==> config.mk <==
export PLATFORM = ihp-sg13g2
export DESIGN_NAME = seq_det_param
export DESIGN_NICKNAME = d
export VERILOG_FILES = /design/src/rtl/seq_det_pkg.sv /design/src/rtl/seq_det_sat_cnt.sv /design/src/rtl/seq_det_param.sv
export SDC_FILE = /design/constraint.sdc
export NUM_CORES = 1
export LEC_CHECK = 0
export BUFFER_PORTS_ARGS = -buffer_cell sg13g2_buf_2
export CAP_MARGIN = 20
export CORE_AREA = 18 18 81 84
export CTS_CLUSTER_DIAMETER = 100
export DETAILED_ROUTE_END_ITERATION = 12
export DIE_AREA = 0 0 99 102
export PLACE_DENSITY = 0.39
export SYNTH_ARGS = -nofsm -noshare
export SYNTH_HDL_FRONTEND = slang
export SYNTH_HIERARCHICAL = 1
export SYNTH_SLANG_ARGS = --single-unit
==> constraint.sdc <==
create_clock -name clk -period 0.81 [get_ports clk]
set_clock_uncertainty 0.15 [all_clocks]
set_input_delay 0.081 -clock clk [delete_from_list [all_inputs] [get_ports clk]]
set_output_delay 0.081 -clock clk [all_outputs]
set_load 0.01 [all_outputs]
==> src/rtl/seq_det_pkg.sv <==
// Shared constants and types for the parametrised serial pattern detector.
// Holds the legal PAT_W range, the default reset pattern and the fill counter type.
package seq_det_pkg;

    localparam int PAT_W_MIN = 2;
    localparam int PAT_W_MAX = 16;

    localparam logic [3:0] DEF_RST_PAT = 4'b1001;

    // Wide enough to hold any fill value from 0 up to PAT_W_MAX.
    localparam int FILL_W = $clog2(PAT_W_MAX + 1);
    typedef logic [FILL_W-1:0] fill_t;

endpackage

==> src/rtl/seq_det_sat_cnt.sv <==
// Saturating up-counter with synchronous clear and increment enable.
// Clear has priority over increment; the count holds at all-ones.
module seq_det_sat_cnt #(
    parameter int W = 8
) (
    input  logic         clk,
    input  logic         rst,
    input  logic         clr,
    input  logic         inc,
    output logic [W-1:0] cnt
);

    logic [W-1:0] cnt_q;
    logic [W-1:0] cnt_d;

    always_comb begin
        cnt_d = cnt_q;
        if (clr) begin
            cnt_d = '0;
        end else if (inc && (cnt_q != '1)) begin
            cnt_d = cnt_q + W'(1);
        end
    end

    always_ff @(posedge clk or posedge rst) begin
        if (rst) begin
            cnt_q <= '0;
        end else begin
            cnt_q <= cnt_d;
        end
    end

    assign cnt = cnt_q;

endmodule

==> src/rtl/seq_det_param.sv <==
// Moore serial pattern detector: runtime-loadable pattern, overlap select, valid qualifier.
// Define SEQ_DET_CNT_EN to add the saturating match counter and its match_cnt port.
module seq_det_param
    import seq_det_pkg::*;
#(
    parameter int               PAT_W   = 4,
    parameter logic [PAT_W-1:0] RST_PAT = PAT_W'(DEF_RST_PAT),
    parameter int               CNT_W   = 8
) (
    input  logic             clk,
    input  logic             rst,
    input  logic             din_vld,
    input  logic             din,
    input  logic             pat_ld,
    input  logic [PAT_W-1:0] pat_in,
    input  logic             overlap_en,
    output logic             dout
`ifdef SEQ_DET_CNT_EN
    ,
    output logic [CNT_W-1:0] match_cnt
`endif
);

    if ((PAT_W < PAT_W_MIN) || (PAT_W > PAT_W_MAX)) begin : g_bad_pat_w
        $error("seq_det_param: PAT_W out of range");
    end
    if (CNT_W < 1) begin : g_bad_cnt_w
        $error("seq_det_param: CNT_W must be at least 1");
    end

    localparam fill_t FILL_FULL = fill_t'(PAT_W);

    logic [PAT_W-1:0] pat_q, pat_d;
    logic [PAT_W-1:0] hist_q, hist_d;
    fill_t            fill_q, fill_d;
    logic             hit_q, hit_d;

    logic [PAT_W-1:0] hist_acc;
    fill_t            fill_acc;
    logic             match;

    // din is consumed on an edge only when din_vld is high and pat_ld is low;
    // there is no backpressure, the source may present a bit on any cycle.
    always_comb begin
        pat_d    = pat_q;
        hist_d   = hist_q;
        fill_d   = fill_q;
        hit_d    = 1'b0;
        match    = 1'b0;
        hist_acc = PAT_W'({hist_q, din});
        fill_acc = (fill_q >= FILL_FULL) ? FILL_FULL : (fill_q + fill_t'(1));

        if (pat_ld) begin
            pat_d  = pat_in;
            fill_d = '0;
        end else if (din_vld) begin
            hist_d = hist_acc;
            fill_d = fill_acc;
            // Compare against the updated history so the completing bit counts.
            if ((fill_acc == FILL_FULL) && (hist_acc == pat_q)) begin
                match = 1'b1;
                hit_d = 1'b1;
                if (!overlap_en) begin
                    fill_d = '0;
                end
            end
        end
    end

    always_ff @(posedge clk or posedge rst) begin
        if (rst) begin
            pat_q  <= RST_PAT;
            hist_q <= '0;
            fill_q <= '0;
            hit_q  <= 1'b0;
        end else begin
            pat_q  <= pat_d;
            hist_q <= hist_d;
            fill_q <= fill_d;
            hit_q  <= hit_d;
        end
    end

    assign dout = hit_q;

`ifdef SEQ_DET_CNT_EN
    seq_det_sat_cnt #(
        .W (CNT_W)
    ) u_cnt (
        .clk (clk),
        .rst (rst),
        .clr (pat_ld),
        .inc (match),
        .cnt (match_cnt)
    );
`else
    logic unused_match;
    assign unused_match = match;
`endif

endmodule

==> flow_metrics.py, run 1 <==
metrics = {
    "outcome": {
        "status": "complete, but fails checks",
        "violations": "negative setup slack",
    },
    "floorplan": {
        "num_rows": 17,
        "ios": 11,
        "initial_core_util_pct": 22.5,
        "n_tap_cell": 0,
        "core_sq_um": 4010,
        "dieHeight_microns": 102,
        "dieArea_sq_um": 10100,
        "die_x_microns": 99,
    },
    "hold_path": {
        "hold_path.class": "in2reg",
    },
    "setup_path": {
        "cp.required_ns": 0.69,
        "cp_max_fo": 2,
        "end_kind": "flop",
        "crit_buf_inv": 1,
        "crit_slowest_cell": "dfrbpq_2",
        "arrival_ns": 0.82,
        "path_class": "reg2reg",
        "crit_family": "simple AND/OR/NAND/NOR gates",
        "start_kind": "flop",
        "slowest_delay_ns": 0.20,
        "path_cells": "xor2_1 > nand4_1 > buf_1 > nor4_2",
    },
    "timing": {
        "period_needed_ns": 0.943,
        "tightest_slew_ns": 0.152,
        "timing.final.hold_violations": 0,
        "drv_slew": 0,
        "hold-worst-slack_ns": 0.0365,
        "fanout_violations": 0,
        "worst_slack_ns": -0.133,
        "timing.fmax_ghz": 1.06,
        "maxSlewHeadroom_pct": 93.9,
        "rsz0062_at_grt": "yes",
        "fin_tns_setup_ns": -0.250,
        "fin_crit_sh_pct": 116,
        "finalSetupViolCount": 2,
    },
    "place": {
        "io_buffers": 10,
        "dp_cells": 62,
        "dpl.hpwl_microns": 1220,
        "finalWeightedCongestion": 0.461,
    },
    "power_and_ir_drop": {
        "p_leak_nw": 177,
        "power.density_nw_per_um2": 949,
        "ir_drop_mv": 5.31,
    },
    "drt": {
        "firstDrtPassIters": 3,
        "ant_nets": 0,
        "drc": 0,
        "vias_per_cell": 5.31,
        "wl_microns": 1560,
        "wire_per_inst_microns": 20.8,
        "drt-initial-drc-count": 15,
        "vias": 398,
    },
    "finish": {
        "area_growth_pct": 39.4,
        "final_cell_count_no_fill": 75,
        "layout_commonest_cell": "buf_2",
        "fin_nets": 86,
        "post-route-util_pct": 31.4,
        "diodes": 0,
        "layout_common_cells": "buf_2 (13), buf_1 (10), dlygate4sd3_1 (8)",
        "fillers": 282,
        "drive_above_1_share_pct": 30.7,
    },
    "global_route": {
        "overflow": 0,
        "gr-usage-all-layers_pct": 2.57,
        "antenna_found_initial": 0,
        "first_global_vias": 445,
        "grt_pass1_wl_microns": 2660,
        "grt_max_degree": 8,
    },
    "clocking": {
        "htree_num_levels": 1,
        "clockBufferDepth": 2,
        "clock_latency_ns": 0.16,
        "cts_buffers": 3,
        "cts_tree": "built",
        "path_clk_slew_ns": 0.07,
        "cts_sinks": 11,
        "cts_root_buffer": "buf_2",
    },
    "yosys": {
        "synth_area_sq_um": 902,
        "syn-instance-count": 43,
        "ys_seq_area_share_pct": 59.8,
        "synth_fp_nets": 53,
        "ys_warn_count": 3,
        "ys_ff_latch": 11,
        "ys_types": 17,
        "syn_area_per_cell_sq_um": 21.0,
    },
    "job": {
        "drv_cap": 0,
    },
}
report_power, final:
group / switching [mW] / total [mW] / internal (mW)
Clock: 0.110 / 0.188 / 0.0777
Sequential: 0.0265 / 0.833 / 0.806
Combinational: 0.0598 / 0.172 / 0.112
Total: 0.197 / 1.19 / 0.996
worst paths after layout:
kind	start	to	slack, ns	cells past startpoint
max in group asynchronous	rst	pat_q[2]	0.31	3
worst min-delay path	pat_ld	dout	0.04	3
worst min register to register	fill_q[0]	fill_q[0]	0.19	2
min in group asynchronous	rst	pat_q[3]	0.08	2
worst max register to register	pat_q[0]	dout	-0.13	4
worst max-delay path	pat_q[0]	dout	-0.13	4
logic make-up after synthesis:
family / after synthesis / share of synthesized area, %
buffers and inverters: 3 / 2.82
multiplexers: 5 / 10.5
AND/OR/NAND/NOR: 12 / 12.5
XOR/XNOR: 4 / 6.44
flip-flops: 11 / 59.8
AO/OA/AOI/OAI: 8 / 8.05
sequential cells by signal (all words and copies together) (netlist names):
register / cells
pat_q: 4
fill_q: 3
hist_q: 3
dout: 1
what timing repair did:
item | 4_1_cts | 5_1_grt
pin swaps | 4 | 0
hold buffers | 8 | 0
setup buffers | 0 | 1
endpoints found under the setup margin | 2 | 3
hold endpoints to repair | 7 | 0
gates resized for setup | 2 | 4
layout make-up:
type | count | area [sq um] | area share [%]
Clock buffer | 3 | 27.2 | 2.16
Clock inverter | 1 | 5.44 | 0.433
Timing Repair Buffer | 29 | 318 | 25.3
Sequential cell | 11 | 548 | 43.6
Inverter | 2 | 10.9 | 0.866
Multi-Input combinational cell | 29 | 348 | 27.7
worst min-delay path: stages:
cell	delay, ns
buf_2	0.07
buf_1	0.11
nor4_2	0.06
synthesized netlist by cell type:
cell | number | area [sq um]
xnor2_1 | 2 | 29.0
mux2_1 | 3 | 54.4
nor3_1 | 1 | 9.07
dfrbpq_1 | 11 | 539
nand2b_1 | 2 | 18.1
nor4_1 | 1 | 10.9
nor2_1 | 4 | 29.0
buf_4 | 1 | 14.5
mux2_2 | 2 | 39.9
a21oi_1 | 6 | 54.4
xor2_1 | 2 | 29.0
o21ai_1 | 2 | 18.1
inv_1 | 2 | 10.9
nor2b_2 | 1 | 12.7
nand4_1 | 1 | 10.9
nand3b_1 | 1 | 12.7
nor2b_1 | 1 | 9.07
layer usage:
| layer | GRT usage (%) | wire (microns) | vias up |
|---|---|---|---|
| Metal1 | - | - | 221 |
| Metal2 | 6.86 | 922 | 175 |
| Metal3 | 3.72 | 632 | 2 |
| Metal4 | 0 | 7 | 0 |
| Metal5 | 0 | 0 | - |
per-stage QoR:
step / power, mW / setup slack (ns) / area, sq um
global placement: 0.983 / -0.0933 / 1070
floorplan: 0.922 / -0.0243 / 902
CTS: 1.20 / -0.111 / 1230
detailed placement: 0.983 / -0.106 / 1070
finish: 1.19 / -0.133 / 1260
global route: 1.25 / -0.210 / 1260
No activity file was read; power rests on OpenSTA's default activity.
==> run 2, diff against run 1 <==
--- a/config.mk
+++ b/config.mk
@@ -8,6 +8,7 @@
 export BUFFER_PORTS_ARGS = -buffer_cell sg13g2_buf_2
 export CAP_MARGIN = 20
 export CORE_AREA = 18 18 81 84
+export CTS_BUF_LIST = sg13g2_buf_2
 export CTS_CLUSTER_DIAMETER = 100
 export DETAILED_ROUTE_END_ITERATION = 12
 export DIE_AREA = 0 0 99 102
@@ -16,3 +17,4 @@
 export SYNTH_HDL_FRONTEND = slang
 export SYNTH_HIERARCHICAL = 1
 export SYNTH_SLANG_ARGS = --single-unit
+export TNS_END_PERCENT = 1
==> run 2 against run 1 <==
The run still ends with negative setup slack unresolved. Die area unchanged. Hold slack got worse by 0.0094 ns. Cell count decreased by 1.3%. Via count decreased by 0.25%. Cell area decreased by 1.6%. Routed wire length increased by 0.38%. Non-clock buffer count decreased by 1. Sequential share of layout area increased by 0.56 points. Global-route usage unchanged. Combinational power decreased by 3%. First-iteration DRC count decreased by 6.7%. Core utilization decreased by 0.50 points. Critical endpoint is now fill_q[2]. Highest routed layer unchanged.
==> flow_metrics.py, run 2 (synthesis gave the netlist of run 1 again) <==
metrics = {
    "outcome": {
        "status": "complete, but fails checks",
        "violations": "negative setup slack",
    },
    "finish": {
        "reg_top3": "pat_q: 4 flops, fill_q: 3 flops, hist_q: 3 flops",
        "multi_input_area_sq_um": 337,
        "post-route-util_pct": 30.9,
        "layout_common_cells": "buf_2 (13), buf_1 (9), dlygate4sd3_1 (8)",
        "layout_commonest_cell": "buf_2",
        "fin_nets": 85,
        "design_area_sq_um": 1240,
        "diodes": 0,
        "largest_reg_flops": 4,
        "regMostFlops": "pat_q",
        "drive_above_1_share_pct": 28.4,
        "area_growth_pct": 37.2,
        "fillers": 281,
        "regArea_sq_um": 546,
    },
    "place": {
        "dpl_worst_slack_ns": -0.106,
        "io_buffers": 10,
        "postPlaceCellArea_sq_um": 1070,
        "dpl.hpwl_microns": 1220,
        "finalWeightedCongestion": 0.461,
    },
    "drt": {
        "wire_per_inst_microns": 21.2,
        "vias_per_cell": 5.36,
        "wl_microns": 1570,
        "wl_metal2_microns": 913,
        "dr_wl_metal4_microns": 2,
        "wl_metal3_microns": 651,
        "vias": 397,
        "firstDrtPassIters": 2,
        "drc": 0,
        "drt-initial-drc-count": 14,
        "ant_nets": 0,
    },
    "clocking": {
        "clockBufferDepth": 2,
        "htree_num_levels": 1,
        "clock_latency_ns": 0.16,
        "path_clk_slew_ns": 0.07,
        "cts_sinks": 11,
        "cts_root_buffer": "buf_2",
        "cts_buffers": 3,
        "cts_tree": "built",
    },
    "setup_path": {
        "critPathMostFrequentCell": "o21ai_1",
        "slowest_delay_ns": 0.20,
        "cp.required_ns": 0.71,
        "arrival_ns": 0.83,
        "path_class": "reg2reg",
        "crit_slowest_cell": "dfrbpq_2",
        "start_kind": "flop",
        "end_kind": "flop",
        "path_cells": "xor2_1 > nand4_1 > o21ai_1 > o21ai_1",
        "cp_max_fo": 2,
    },
    "timing": {
        "fin_tns_setup_ns": -0.213,
        "finalSetupViolCount": 2,
        "maxSlewHeadroom_pct": 93.8,
        "timing.final.hold_violations": 0,
        "timing.fmax_ghz": 1.08,
        "period_needed_ns": 0.929,
        "rsz0062_at_grt": "yes",
        "tightest_slew_ns": 0.157,
        "fin_crit_sh_pct": 115,
        "fanout_violations": 0,
        "drv_slew": 0,
        "worst_slack_ns": -0.119,
    },
    "floorplan": {
        "ios": 11,
        "n_tap_cell": 0,
        "dieArea_sq_um": 10100,
        "dieHeight_microns": 102,
        "core_sq_um": 4010,
        "initial_core_util_pct": 22.5,
        "num_rows": 17,
        "die_x_microns": 99,
    },
    "global_route": {
        "gr-usage-all-layers_pct": 2.57,
        "antenna_found_initial": 0,
        "first_global_vias": 445,
        "overflow": 0,
        "grt_pass1_wl_microns": 2660,
        "grt_max_degree": 8,
    },
    "power_and_ir_drop": {
        "p_leak_nw": 178,
        "ir_drop_mv": 5.30,
        "p_total_mw": 1.19,
        "power.density_nw_per_um2": 959,
    },
    "hold_path": {
        "hold_path.class": "in2reg",
    },
    "job": {
        "drv_cap": 0,
    },
}
## run 2: repair_timing
item	CTS	global route
endpoints found under the setup margin	2	3
pin swaps	4	0
endpoints found under the hold margin	7	0
resized for setup	2	2
hold buffers	8	0
setup buffers	0	0
## run 2: layout make-up
type,instances,share of cell area [%]
Sequential cell,11,44.1
Multi-Input combinational cell,29,27.3
Timing Repair Buffer,28,25.1
Clock buffer,3,2.20
Inverter,2,0.880
Clock inverter,1,0.440
## run 2: path summary, 6_finish.rpt
| kind | startpoint | end | slack, ns | depth (start not counted) |
|---|---|---|---|---|
| max | pat_q[0] | fill_q[2] | -0.12 | 4 |
| min | pat_ld | dout | 0.03 | 3 |
| max reg2reg | pat_q[0] | fill_q[2] | -0.12 | 4 |
| min reg2reg | fill_q[2] | fill_q[2] | 0.19 | 2 |
| max in group asynchronous | rst | pat_q[2] | 0.31 | 3 |
| min in group asynchronous | rst | pat_q[3] | 0.08 | 2 |
## run 2: power breakdown
group	switching (mW)	internal, mW
logic	0.0576	0.110
registers	0.0261	0.805
clock network	0.111	0.0777
total	0.194	0.993
## run 2: critical path: cells and delay by family (launching register included)
family | cells | cell delay, ns
DFF | 1 | 0.20
AOI/OAI and AO/OA | 2 | 0.20
and+or+nand+nor | 1 | 0.18
xor gates and xnor gates | 1 | 0.10
## run 2: metrics by stage
step	hold slack, ns	std cells
after global placement	0.0675	62
after global routing	0.0287	74
after CTS	0.0123	74
after detailed placement	0.0714	62
after floorplan	0.00751	43
final	0.0272	74
## run 2: metal layers
layer,share of wire (%),vias up,GRT usage (%)
Metal1,-,219,-
Metal2,58,176,6.86
Metal3,42,2,3.72
Metal4,0.13,0,0
Metal5,0,-,0
==> run 3, diff against run 2 <==
--- a/config.mk
+++ b/config.mk
@@ -5,14 +5,14 @@
 export SDC_FILE = /design/constraint.sdc
 export NUM_CORES = 1
 export LEC_CHECK = 0
-export BUFFER_PORTS_ARGS = -buffer_cell sg13g2_buf_2
 export CAP_MARGIN = 20
 export CORE_AREA = 18 18 81 84
-export CTS_BUF_LIST = sg13g2_buf_2
+export CTS_BUF_LIST = sg13g2_buf_16
 export CTS_CLUSTER_DIAMETER = 100
 export DETAILED_ROUTE_END_ITERATION = 12
 export DIE_AREA = 0 0 99 102
-export PLACE_DENSITY = 0.39
+export DONT_BUFFER_PORTS = 1
+export PLACE_DENSITY = 0.36
 export SYNTH_ARGS = -nofsm -noshare
 export SYNTH_HDL_FRONTEND = slang
 export SYNTH_HIERARCHICAL = 1
==> run 3 against run 2 <==
The flow finishes with violations (negative hold slack, negative setup slack). Die area is the same. Sequential cell count unchanged. Clock power grew to 3.8 times the previous value. Highest routed layer unchanged.
==> flow_metrics.py, run 3 (synthesis gave the netlist of run 1 again) <==
metrics = {
    "power_and_ir_drop": {
        "power.density_nw_per_um2": 1370,
        "pwr-share-comb_pct": 8.5,
        "p_total_mw": 1.69,
        "p_leak_nw": 181,
        "p_switching_mw": 0.240,
        "netSwitchingFraction_pct": 14.2,
        "p_seq_share_pct": 49.6,
        "ir_drop_mv": 2.32,
        "clkPwrFrac_pct": 42.0,
        "power.internal_mw": 1.45,
    },
    "floorplan": {
        "dieArea_sq_um": 10100,
        "ios": 11,
        "initial_core_util_pct": 22.5,
        "dieHeight_microns": 102,
        "n_tap_cell": 0,
        "core_sq_um": 4010,
        "die_x_microns": 99,
        "num_rows": 17,
    },
    "timing": {
        "hold-worst-slack_ns": -0.133,
        "fanout_violations": 0,
        "period_needed_ns": 0.908,
        "maxSlewHeadroom_pct": 94.5,
        "finalSetupViolCount": 4,
        "rsz0062_at_grt": "yes",
        "timing.final.hold_violations": 8,
        "worst_slack_ns": -0.0977,
        "tightest_slew_ns": 0.137,
        "timing.fmax_ghz": 1.10,
        "drv_slew": 0,
        "fin_crit_sh_pct": 112,
    },
    "outcome": {
        "status": "complete, but fails checks",
        "violations": "negative hold slack, negative setup slack",
    },
    "clocking": {
        "cts_tree": "built",
        "cts_buffers": 3,
        "cts_sinks": 11,
        "cts_root_buffer": "buf_16",
        "path_clk_slew_ns": 0.02,
        "clock_latency_ns": 0.12,
        "clockBufferDepth": 2,
        "htree_num_levels": 1,
    },
    "hold_path": {
        "hp-start": "pat_ld",
        "hold_path.class": "in2reg",
    },
    "drt": {
        "firstDrtPassIters": 3,
        "drt-initial-drc-count": 19,
        "vias_per_cell": 5.78,
        "drc": 0,
        "vias": 364,
        "wire_per_inst_microns": 23.5,
        "wl_microns": 1480,
        "ant_nets": 0,
    },
    "finish": {
        "regArea_sq_um": 543,
        "drive_above_1_share_pct": 14.3,
        "layout_commonest_cell": "dfrbpq_1",
        "largest_reg_flops": 4,
        "layout_common_cells": "dfrbpq_1 (9), dlygate4sd3_1 (8), buf_1 (8)",
        "reg_top3": "pat_q: 4 flops, fill_q: 3 flops, hist_q: 3 flops",
        "area_growth_pct": 36.4,
        "multi_input_area_sq_um": 337,
        "fillers": 272,
        "fin_nets": 74,
        "regMostFlops": "pat_q",
        "diodes": 0,
    },
    "setup_path": {
        "reg2reg_depth": 4,
        "start_kind": "flop",
        "critPathCapture": "fill_q[2]",
        "reg2reg_to": "fill_q[2]",
        "cp-startpoint": "pat_q[0]",
        "cp.required_ns": 0.66,
        "r2r_start": "pat_q[0]",
        "arrival_ns": 0.76,
        "cp_max_fo": 2,
        "rrSetupSlack_ns": -0.1,
        "end_kind": "flop",
        "path_class": "reg2reg",
    },
    "global_route": {
        "first_global_vias": 359,
        "antenna_found_initial": 0,
        "gr-usage-all-layers_pct": 2.20,
        "overflow": 0,
        "grt_max_degree": 12,
        "grt_pass1_wl_microns": 2350,
    },
    "place": {
        "dpl.hpwl_microns": 1110,
        "finalWeightedCongestion": 0.471,
        "io_buffers": 0,
        "dpl_worst_slack_ns": -0.0970,
    },
    "job": {
        "drv_cap": 0,
    },
}
## run 3: timing repair
| item | 4_1_cts | 5_1_grt |
|---|---|---|
| pin swaps | 1 | 3 |
| gates resized for setup | 1 | 1 |
| hold buffers | 6 | 2 |
| cloned | 0 | 0 |
| endpoints found under the setup margin | 2 | 4 |
| setup buffers | 0 | 1 |
| endpoints found under the hold margin | 10 | 9 |
## run 3: metal layers
| layer | track usage, % | wire [microns] | share of wire (%) | vias up |
|---|---|---|---|---|
| Metal3 | 3.16 | 593 | 40 | 2 |
| Metal2 | 5.92 | 878 | 59 | 167 |
| Metal4 | 0 | 7 | 0.47 | 0 |
| Metal1 | - | - | - | 195 |
| Metal5 | 0 | 0 | 0 | - |
## run 3: worst min-delay path by stage
stage,cells after the start,endpoint,slack [ns]
floorplan,1,pat_q[0],0.008
global placement,1,fill_q[1],-0.006
detailed placement,1,fill_q[1],-0.006
CTS,1,fill_q[1],-0.13
global route,1,fill_q[1],-0.13
finish,1,fill_q[1],-0.13
## run 3: area by class of cell
type,count,area share [%]
Timing Repair Buffer,17,16.1
Sequential cell,11,44.1
Multi-Input combinational cell,29,27.4
Inverter,2,0.885
Clock buffer,3,11.1
Clock inverter,1,0.442
## run 3: per-stage QoR
stage / setup TNS, ns / cell area [sq um] / utilization, % / hold WS, ns / cells
after floorplan: -0.0243 / 902 / - / 0.00751 / 43
after global placement: -0.173 / 947 / 23.6 / -0.00640 / 50
after detailed placement: -0.151 / 947 / 23.6 / -0.00577 / 50
after CTS: -0.258 / 1190 / 29.6 / -0.133 / 60
after global routing: -0.460 / 1230 / 30.7 / -0.131 / 63
final: -0.274 / 1230 / 30.7 / -0.133 / 63
## run 3: worst max-delay path: stages (launching register included)
cell and delay, ns:
dfrbpq_2 0.18, xor2_1 0.11, nand4_1 0.17, o21ai_1 0.13, o21ai_1 0.06
## run 3: power groups by stage
| stage | combinational [mW] | clock (mW) | sequential, mW |
|---|---|---|---|
| floorplan | 0.0899 | 0 | 0.832 |
| global placement | 0.115 | 0 | 0.839 |
| detailed placement | 0.117 | 0 | 0.836 |
| CTS | 0.137 | 0.713 | 0.837 |
| global route | 0.157 | 0.732 | 0.841 |
| finish | 0.143 | 0.709 | 0.837 |
